$ cat src/rtl/reg_ctrl_if.sv
// Signal bundle between reg_ctrl and its datapath: instruction offer, regfile ports,
// ALU control/result, data-memory handshake and status flags.
interface reg_ctrl_if;
  localparam int unsigned INSTR_W = 16;
  localparam int unsigned REG_W   = 3;
  localparam int unsigned DATA_W  = 8;
  localparam int unsigned ALU_W   = 3;

  logic               instr_valid;
  logic [INSTR_W-1:0] instr;
  logic               instr_ready;
  logic [REG_W-1:0]   read_reg1;
  logic [REG_W-1:0]   read_reg2;
  logic [REG_W-1:0]   read_reg3;
  logic               RegWrite;
  logic [REG_W-1:0]   write_reg;
  logic [DATA_W-1:0]  write_data;
  logic               print_regs;
  logic [ALU_W-1:0]   alu_op;
  logic               alu_src_imm;
  logic [DATA_W-1:0]  imm;
  logic [DATA_W-1:0]  alu_result;
  logic               mem_req;
  logic               mem_we;
  logic [DATA_W-1:0]  mem_rdata;
  logic               mem_ready;
  logic               halted;
  logic               illegal;

  // Controller side
  modport master (
    input  instr_valid, instr, alu_result, mem_rdata, mem_ready,
    output instr_ready, read_reg1, read_reg2, read_reg3, RegWrite, write_reg,
           write_data, print_regs, alu_op, alu_src_imm, imm, mem_req, mem_we,
           halted, illegal
  );

  // Datapath / environment side
  modport slave (
    output instr_valid, instr, alu_result, mem_rdata, mem_ready,
    input  instr_ready, read_reg1, read_reg2, read_reg3, RegWrite, write_reg,
           write_data, print_regs, alu_op, alu_src_imm, imm, mem_req, mem_we,
           halted, illegal
  );
endinterface

$ cat src/rtl/reg_ctrl.sv
// Multi-cycle instruction controller: accepts one 16-bit instruction at a time and
// sequences regfile reads, ALU, data memory, writeback, register dump and halt.
module reg_ctrl (
  input  logic       clk,
  input  logic       rst_n,
  reg_ctrl_if.master bus
);
  localparam int unsigned OP_W   = 4;
  localparam int unsigned REG_W  = 3;
  localparam int unsigned DATA_W = 8;
  localparam int unsigned ALU_W  = 3;

  localparam logic [OP_W-1:0] OP_RTYPE   = 4'd0;
  localparam logic [OP_W-1:0] OP_ADDI    = 4'd1;
  localparam logic [OP_W-1:0] OP_LW      = 4'd2;
  localparam logic [OP_W-1:0] OP_SW      = 4'd3;
  localparam logic [OP_W-1:0] OP_BEQ     = 4'd4;
  localparam logic [OP_W-1:0] OP_SYSCALL = 4'd5;
  localparam logic [OP_W-1:0] OP_HALT    = 4'd6;

  localparam logic [ALU_W-1:0] ALU_ADD = 3'd0;
  localparam logic [ALU_W-1:0] ALU_SUB = 3'd1;

  typedef enum logic [2:0] {
    IDLE, DECODE, EXEC, MEM_WAIT, WB, PRINT, HALT
  } state_e;

  state_e            state;
  state_e            state_next;
  logic [OP_W-1:0]   ir_op;
  logic [REG_W-1:0]  ir_rd;
  logic              accept_c;
  logic              illegal_op_c;
  logic [OP_W-1:0]   in_op_c;
  logic [ALU_W-1:0]  alu_op_c;
  logic              alu_src_imm_c;
  logic              instr_ready_next;
  logic              reg_write_next;
  logic              print_next;
  logic              mem_req_next;
  logic              mem_we_next;
  logic              halted_next;

  assign accept_c     = bus.instr_valid && bus.instr_ready && (state == IDLE);
  assign illegal_op_c = (ir_op > OP_HALT);
  assign in_op_c      = bus.instr[15:12];

  // State register
  always_ff @(posedge clk) begin
    if (!rst_n) state <= IDLE;
    else        state <= state_next;
  end

  // Next-state logic
  always_comb begin
    state_next = state;
    case (state)
      IDLE:     if (accept_c) state_next = DECODE;
      DECODE: begin
        case (ir_op)
          OP_RTYPE, OP_ADDI, OP_LW, OP_SW, OP_BEQ: state_next = EXEC;
          OP_SYSCALL:                              state_next = PRINT;
          OP_HALT:                                 state_next = HALT;
          default:                                 state_next = IDLE;
        endcase
      end
      EXEC: begin
        case (ir_op)
          OP_RTYPE, OP_ADDI: state_next = WB;
          OP_LW, OP_SW:      state_next = MEM_WAIT;
          default:           state_next = IDLE;
        endcase
      end
      // mem_ready seen while still in EXEC is ignored; completion only counts here
      MEM_WAIT: if (bus.mem_ready) state_next = (ir_op == OP_LW) ? WB : IDLE;
      WB:       state_next = IDLE;
      PRINT:    state_next = IDLE;
      HALT:     state_next = HALT;
      default:  state_next = IDLE;
    endcase
  end

  // Strobes are decoded from the upcoming state so they register in step with it
  always_comb begin
    instr_ready_next = 1'b0;
    reg_write_next   = 1'b0;
    print_next       = 1'b0;
    mem_req_next     = 1'b0;
    mem_we_next      = 1'b0;
    halted_next      = 1'b0;
    case (state_next)
      IDLE:     instr_ready_next = 1'b1;
      MEM_WAIT: begin
        mem_req_next = 1'b1;
        mem_we_next  = (ir_op == OP_SW);
      end
      WB:       reg_write_next = (ir_rd != '0);
      PRINT:    print_next     = 1'b1;
      HALT:     halted_next    = 1'b1;
      default:  ;
    endcase
  end

  // ALU control decoded straight from the offered word, latched at accept
  always_comb begin
    alu_op_c      = ALU_ADD;
    alu_src_imm_c = 1'b0;
    case (in_op_c)
      OP_RTYPE:             alu_op_c      = bus.instr[2:0];
      OP_ADDI, OP_LW, OP_SW: alu_src_imm_c = 1'b1;
      OP_BEQ:               alu_op_c      = ALU_SUB;
      default:              ;
    endcase
  end

  // Instruction fields, output registers and sticky flags
  always_ff @(posedge clk) begin
    if (!rst_n) begin
      ir_op           <= '0;
      ir_rd           <= '0;
      bus.instr_ready <= 1'b0;
      bus.read_reg1   <= '0;
      bus.read_reg2   <= '0;
      bus.read_reg3   <= '0;
      bus.RegWrite    <= 1'b0;
      bus.write_reg   <= '0;
      bus.write_data  <= '0;
      bus.print_regs  <= 1'b0;
      bus.alu_op      <= '0;
      bus.alu_src_imm <= 1'b0;
      bus.imm         <= '0;
      bus.mem_req     <= 1'b0;
      bus.mem_we      <= 1'b0;
      bus.halted      <= 1'b0;
      bus.illegal     <= 1'b0;
    end else begin
      bus.instr_ready <= instr_ready_next;
      bus.RegWrite    <= reg_write_next;
      bus.print_regs  <= print_next;
      bus.mem_req     <= mem_req_next;
      bus.mem_we      <= mem_we_next;
      bus.halted      <= halted_next;
      if (state == DECODE && illegal_op_c) bus.illegal <= 1'b1;
      if (accept_c) begin
        ir_op           <= in_op_c;
        ir_rd           <= bus.instr[11:9];
        bus.read_reg1   <= bus.instr[8:6];
        bus.read_reg2   <= bus.instr[5:3];
        bus.read_reg3   <= bus.instr[11:9];
        bus.alu_op      <= alu_op_c;
        bus.alu_src_imm <= alu_src_imm_c;
        bus.imm         <= DATA_W'({{2{bus.instr[5]}}, bus.instr[5:0]});
      end
      if (state_next == WB) begin
        bus.write_reg  <= ir_rd;
        bus.write_data <= (state == EXEC) ? bus.alu_result : bus.mem_rdata;
      end
    end
  end
endmodule
$ cat src/flat_wrapper.sv
// flat-port wrapper written by rule: the top's interface ports become plain ports
module reg_ctrl_flat 
  (clk, rst_n, bus_instr_valid, bus_instr, bus_alu_result, bus_mem_rdata, bus_mem_ready, bus_instr_ready, bus_read_reg1, bus_read_reg2, bus_read_reg3, bus_RegWrite, bus_write_reg, bus_write_data, bus_print_regs, bus_alu_op, bus_alu_src_imm, bus_imm, bus_mem_req, bus_mem_we, bus_halted, bus_illegal);
  reg_ctrl_if bus_i ();
  input  logic clk;
  input  logic rst_n;
  input wire logic [$bits(bus_i.instr_valid)-1:0] bus_instr_valid;
  input wire logic [$bits(bus_i.instr)-1:0] bus_instr;
  input wire logic [$bits(bus_i.alu_result)-1:0] bus_alu_result;
  input wire logic [$bits(bus_i.mem_rdata)-1:0] bus_mem_rdata;
  input wire logic [$bits(bus_i.mem_ready)-1:0] bus_mem_ready;
  output wire logic [$bits(bus_i.instr_ready)-1:0] bus_instr_ready;
  output wire logic [$bits(bus_i.read_reg1)-1:0] bus_read_reg1;
  output wire logic [$bits(bus_i.read_reg2)-1:0] bus_read_reg2;
  output wire logic [$bits(bus_i.read_reg3)-1:0] bus_read_reg3;
  output wire logic [$bits(bus_i.RegWrite)-1:0] bus_RegWrite;
  output wire logic [$bits(bus_i.write_reg)-1:0] bus_write_reg;
  output wire logic [$bits(bus_i.write_data)-1:0] bus_write_data;
  output wire logic [$bits(bus_i.print_regs)-1:0] bus_print_regs;
  output wire logic [$bits(bus_i.alu_op)-1:0] bus_alu_op;
  output wire logic [$bits(bus_i.alu_src_imm)-1:0] bus_alu_src_imm;
  output wire logic [$bits(bus_i.imm)-1:0] bus_imm;
  output wire logic [$bits(bus_i.mem_req)-1:0] bus_mem_req;
  output wire logic [$bits(bus_i.mem_we)-1:0] bus_mem_we;
  output wire logic [$bits(bus_i.halted)-1:0] bus_halted;
  output wire logic [$bits(bus_i.illegal)-1:0] bus_illegal;
  assign bus_i.instr_valid = bus_instr_valid;
  assign bus_i.instr = bus_instr;
  assign bus_i.alu_result = bus_alu_result;
  assign bus_i.mem_rdata = bus_mem_rdata;
  assign bus_i.mem_ready = bus_mem_ready;
  assign bus_instr_ready = bus_i.instr_ready;
  assign bus_read_reg1 = bus_i.read_reg1;
  assign bus_read_reg2 = bus_i.read_reg2;
  assign bus_read_reg3 = bus_i.read_reg3;
  assign bus_RegWrite = bus_i.RegWrite;
  assign bus_write_reg = bus_i.write_reg;
  assign bus_write_data = bus_i.write_data;
  assign bus_print_regs = bus_i.print_regs;
  assign bus_alu_op = bus_i.alu_op;
  assign bus_alu_src_imm = bus_i.alu_src_imm;
  assign bus_imm = bus_i.imm;
  assign bus_mem_req = bus_i.mem_req;
  assign bus_mem_we = bus_i.mem_we;
  assign bus_halted = bus_i.halted;
  assign bus_illegal = bus_i.illegal;
  reg_ctrl u_core (.clk(clk), .rst_n(rst_n), .bus(bus_i));
endmodule
$ cat config.mk
export PLATFORM = ihp-sg13g2
export DESIGN_NAME = reg_ctrl_flat
export DESIGN_NICKNAME = d
export VERILOG_FILES = /design/src/rtl/reg_ctrl_if.sv /design/src/rtl/reg_ctrl.sv /design/src/flat_wrapper.sv
export SDC_FILE = /design/constraint.sdc
export NUM_CORES = 1
export LEC_CHECK = 0
export BUFFER_PORTS_ARGS = -buffer_cell sg13g2_buf_2
export CAP_MARGIN = 10
export CORE_UTILIZATION = 51
export DETAILED_ROUTE_END_ITERATION = 7
export PLACE_DENSITY = 0.89
export RECOVER_POWER = 25
export SLEW_MARGIN = 30
export SYNTH_ARGS = -nofsm -noshare
export SYNTH_HDL_FRONTEND = slang
export SYNTH_SLANG_ARGS = --single-unit
$ cat constraint.sdc
create_clock -name clk -period 1.3 [get_ports clk]
set_input_delay 0.065 -clock clk [delete_from_list [all_inputs] [get_ports clk]]
set_output_delay 0.065 -clock clk [all_outputs]
set_load 0.05 [all_outputs]
* Yosys cells after proc, flatten, opt, wreduce, memory -nomap -nowiden
Index checks and enable logic that the tools add are counted.
Word-level totals: register bits 44, bits of input ports 36, output and inout port bits 39, word-level logic and storage cells 63
Operators by class: $lt $le $gt $ge 1, equal/unequal tests 18, muxes and demuxes 13, reduce and logical (&&, ||, !) cells 14
Operators with widths (count):
- $eq A4 B2 Y1 const B | 4
- $eq A4 B3 Y1 const B | 4
- $pmux W3 S5 | 1
- $eq A3 B3 Y1 const B | 4
- $pmux W3 S2 | 2
- $eq A3 B2 Y1 const B | 3
- $mux W3 | 3
- $pmux W3 S3 | 1
- $eq A4 B1 Y1 const B | 2
- $logic_not A4 Y1 | 2
- $mux W8 | 1
- $logic_not A3 Y1 | 2
- $mux W1 | 5
- $reduce_or A5 Y1 | 1
- $gt A4 B3 Y1 const B | 1
- $reduce_and A2 Y1 | 2
- $reduce_or A2 Y1 | 2
- $eq A3 B1 Y1 const B | 1
- $logic_and A1 B1 Y1 | 3
- $reduce_bool A3 Y1 | 1
- $reduce_or A3 Y1 | 1

* Longest topological paths before layout
depth after elaboration 6, mapped depth 7, depth with buffers taken out 5

* Least setup slack after synthesis
No wires, ideal clock.
path type register -> register, start register u_core.bus.instr_ready (netlist name), end register u_core.bus.write_data[4] (netlist name), library setup time 0.122 ns, arrival time 1.067 ns, data required time 1.178 ns, path slack 0.111 ns, cell stages (with the launch flop) 8, buffers on the path 2, period minus slack after synthesis 1.189 ns, path through dfrbpq_1 nand2_1 nor4_1 buf_2 a221oi_1 nand2b_2 buf_4 mux2_1
On the way: longest elaborated chain between the ends 5
RTL lines:
- $logic_and A1 B1 Y1 (2 in series) | RTL line reg_ctrl.sv:44 | assign accept_c = bus.instr_valid && bus.instr_ready && (state == IDLE);
- $mux W3 | RTL line reg_ctrl.sv:58 | IDLE: if (accept_c) state_next = DECODE;
- $pmux W3 S5 | RTL line reg_ctrl.sv:57 | case (state)
- $eq A3 B3 Y1 | RTL line reg_ctrl.sv:154 | if (state_next == WB) begin
No other way between the ends. A chain may end at the register's enable or synchronous reset.

* Worst setup path in the final report
start register u_core.state[0], end register u_core.bus.write_data[0] (netlist name)
On the way: longest elaborated chain between the ends 5, elaborated cells between the ends (all ways) 11, those cells by class eq/ne (5); mux (4); reduce/logical (2)
RTL lines:
- start: declaration | RTL line reg_ctrl.sv:28 | state_e state;
- start signal: assignment | RTL line reg_ctrl.sv:51 | else state <= state_next;
- $logic_not A3 Y1 | RTL line reg_ctrl.sv:44, reg_ctrl.sv:57
- $logic_and A1 B1 Y1 | RTL line reg_ctrl.sv:44
- $mux W3 | RTL line reg_ctrl.sv:58
- $pmux W3 S5 | RTL line reg_ctrl.sv:57
- $eq A3 B3 Y1 | RTL line reg_ctrl.sv:154
Parallel ways exist; a longest one is shown, timed or not.

==> results.cfg <==
[place]
numPortBuffers = 74
dpl_cell_area_um2 = 4720
gp_congestion = 0.509
hpwl_um = 6270
placed_cells = 333
pre_cts_ws_ns = 0.0303

[cells_and_area]
multi_input_comb_area_um2 = 1550
largest_reg_flops = 8
antennaDiodeCount = 0
fill_cells = 379
finish.utilization_pct = 69.4
final_cell_mix = buf_2 (61), dfrbpq_1 (41), tiehi (41)
regMostFlops = u_core.bus.write_data
final_common_cell = buf_2
nets = 384
drive_above_1_share_pct = 21.2
reg.largest.list = u_core.bus.write_data x8, u_core.ir_op x4
layout.cells.non_filler = 353
area.growth.synth_to_final_pct = 31.8
fin_area_um2 = 4900
seq_area_um2 = 2010

[synth]
synth_area_um2 = 3720
synth_top_cell_by_area = dfrbpq_1
ys_ff_latch = 41
yosys-top-cells-area = dfrbpq_1 (54%), mux2_1 (8.3%), and2_1 (5.9%)
yosys_warnings = 1
synth_cell_types = 27
synth_seq_area_share_pct = 54.0
avgSynthCellArea_um2 = 17.1
yosysTopAreaCellShare_pct = 54.0
netlist_instances = 218

[status]
status = complete, no violations

[route]
drtIter0Drc = 161
wl_metal3_um = 3330
dr_total_vias = 1798
wl_um = 7680
avgViaCountPerCell = 5.09
routedWlPerCell_um = 21.8
metal4_length_um = 111
antenna_left = 0
wl_metal2_um = 4240
drc_errors = 0
dr.pass1.iters = 4
routed.top_layer = Metal4

[die]
taps = 0
die_w_um = 120
dieArea_um2 = 14500
fp.dieH_um = 120
fp.coreArea_um2 = 7070
fp-row-count = 22
pin_count = 75
initial_core_util_pct = 52.7

[timing]
relSlewSlack_pct = 90.2
rsz0062_at_grt = true
post-route-period-util_pct = 99.8
setup_viol = 0
tightest_slew_ns = 0.246
clock-skew-final_ns = 0.00510
fin_ws_ns = 0.00297
fin_setup_tns_ns = 0
hold_viol_final = 0
fin_crit_ns = 1.30
drv_slew = 0
hold_ws_ns = 0.0118
drv_fanout = 0
max_freq_ghz = 0.771

[pwr]
p_per_area_nw_per_um2 = 540
total_power_mw = 2.65
vdd_ir_drop_max_mv = 4.07
p_leak_nw = 154

[clock_tree]
cts.sinks = 41
htreeDepth = 3
clockBufferDepth = 2
tritoncts = done
cts_root_buf = buf_4
insertion_delay_ns = 0.23
numCtsBuffers = 9
path_clk_slew_ns = 0.05

[worst_setup_path]
r2r_setup_slack_ns = 0.003
r2r_cells = 6
worstPathArrival_ns = 1.40
r2r-end = u_core.bus.write_data[0]
cp_max_fo = 8
required_ns = 1.40
critical_path_class = register to register
worst_setup_path_start_kind = register
rr_startpoint = u_core.state[0]
end_kind = register

[hold_path]
whs_endpoint = u_core.bus.read_reg2[0]
worstHoldStart = bus_instr[3]
holdPathStages = 3
hp-class = primary input to register

[grt]
grt-ovfl-total = 0
grt_pass1_wl_um = 11800
grt_pass1_vias = 1878
antenna_found_initial = 0
grt_max_degree = 9
grt_util_all_layers_pct = 7.37

[run]
drv_cap = 0
[cells by family after synthesis]
kind of cell	after synthesis	share of synthesized area, %
DFF	41	54.0
and+or+nand+nor	105	24.8
other	1	0.195
muxes	17	8.29
xor gates and xnor gates	1	0.390
AOI/OAI and AO/OA	32	8.14
buffers and inverters	21	4.19
[cell usage after synthesis]
library cell  number
dfrbpq_1          41
nand2_1           27
and2_1            24
a21oi_1           22
mux2_1            17
nand2b_1          15
buf_1             14
nand3_1           12
nor2_1             9
o21ai_1            7
nor3_1             6
inv_1              4
a221oi_1           2
and4_1             2
buf_2              2
nor4_1             2
or2_1              2
a22oi_1            1
and3_1             1
buf_4              1
nand2b_2           1
nand3b_1           1
nor2_2             1
nor2b_1            1
nor3_2             1
tiehi              1
xnor2_1            1
[final cells by class]
class	instances	share of cell area [%]
clock buffer	9	2.66
clock inverter	7	0.777
inverter	4	0.444
multi-input combinational	155	31.6
sequential	41	41.0
tie	41	6.07
timing repair buffer	96	17.5
[worst max-delay path, stage by stage (launching register included)]
cell,delay [ns]
dfrbpq_1,0.26
nand2b_1,0.15
nor3_2,0.17
a221oi_1,0.14
nand2b_2,0.19
buf_8,0.13
mux2_1,0.14
[where the power goes]
part	internal, mW	switching, mW
Combinational	0.127	0.182
Sequential	1.75	0.0228
Clock	0.270	0.289
Total	2.15	0.494
[routing by layer]
metal   track usage (%)  vias to the layer above
Metal4                0                        0
Metal2             19.3                      784
Metal5                0                        -
Metal1                -                      988
Metal3             11.2                       26
[how the worst max path moves through the flow]
stage / depth (start not counted) / endpoint / startpoint
3_5_place_dp: 6 / u_core.bus.write_data[0] / u_core.state[0]
4_1_cts: 6 / u_core.bus.write_data[0] / u_core.state[0]
6_report: 6 / u_core.bus.write_data[0] / u_core.state[0]
3_3_place_gp: 6 / u_core.bus.write_data[1] / u_core.state[0]
2_1_floorplan: 7 / u_core.bus.write_data[4] / u_core.bus.instr_ready
5_1_grt: 6 / u_core.bus.write_data[0] / u_core.state[0]
[what timing repair did]
| action | CTS | global route |
|---|---|---|
| gates resized for setup | 0 | 0 |
| setup buffers | 0 | 2 |
| hold buffers | 1 | 1 |
| endpoints found under the hold margin | 1 | 1 |
| setup endpoints to repair | 0 | 22 |
Note: power is estimated with default switching activity, not from simulation.
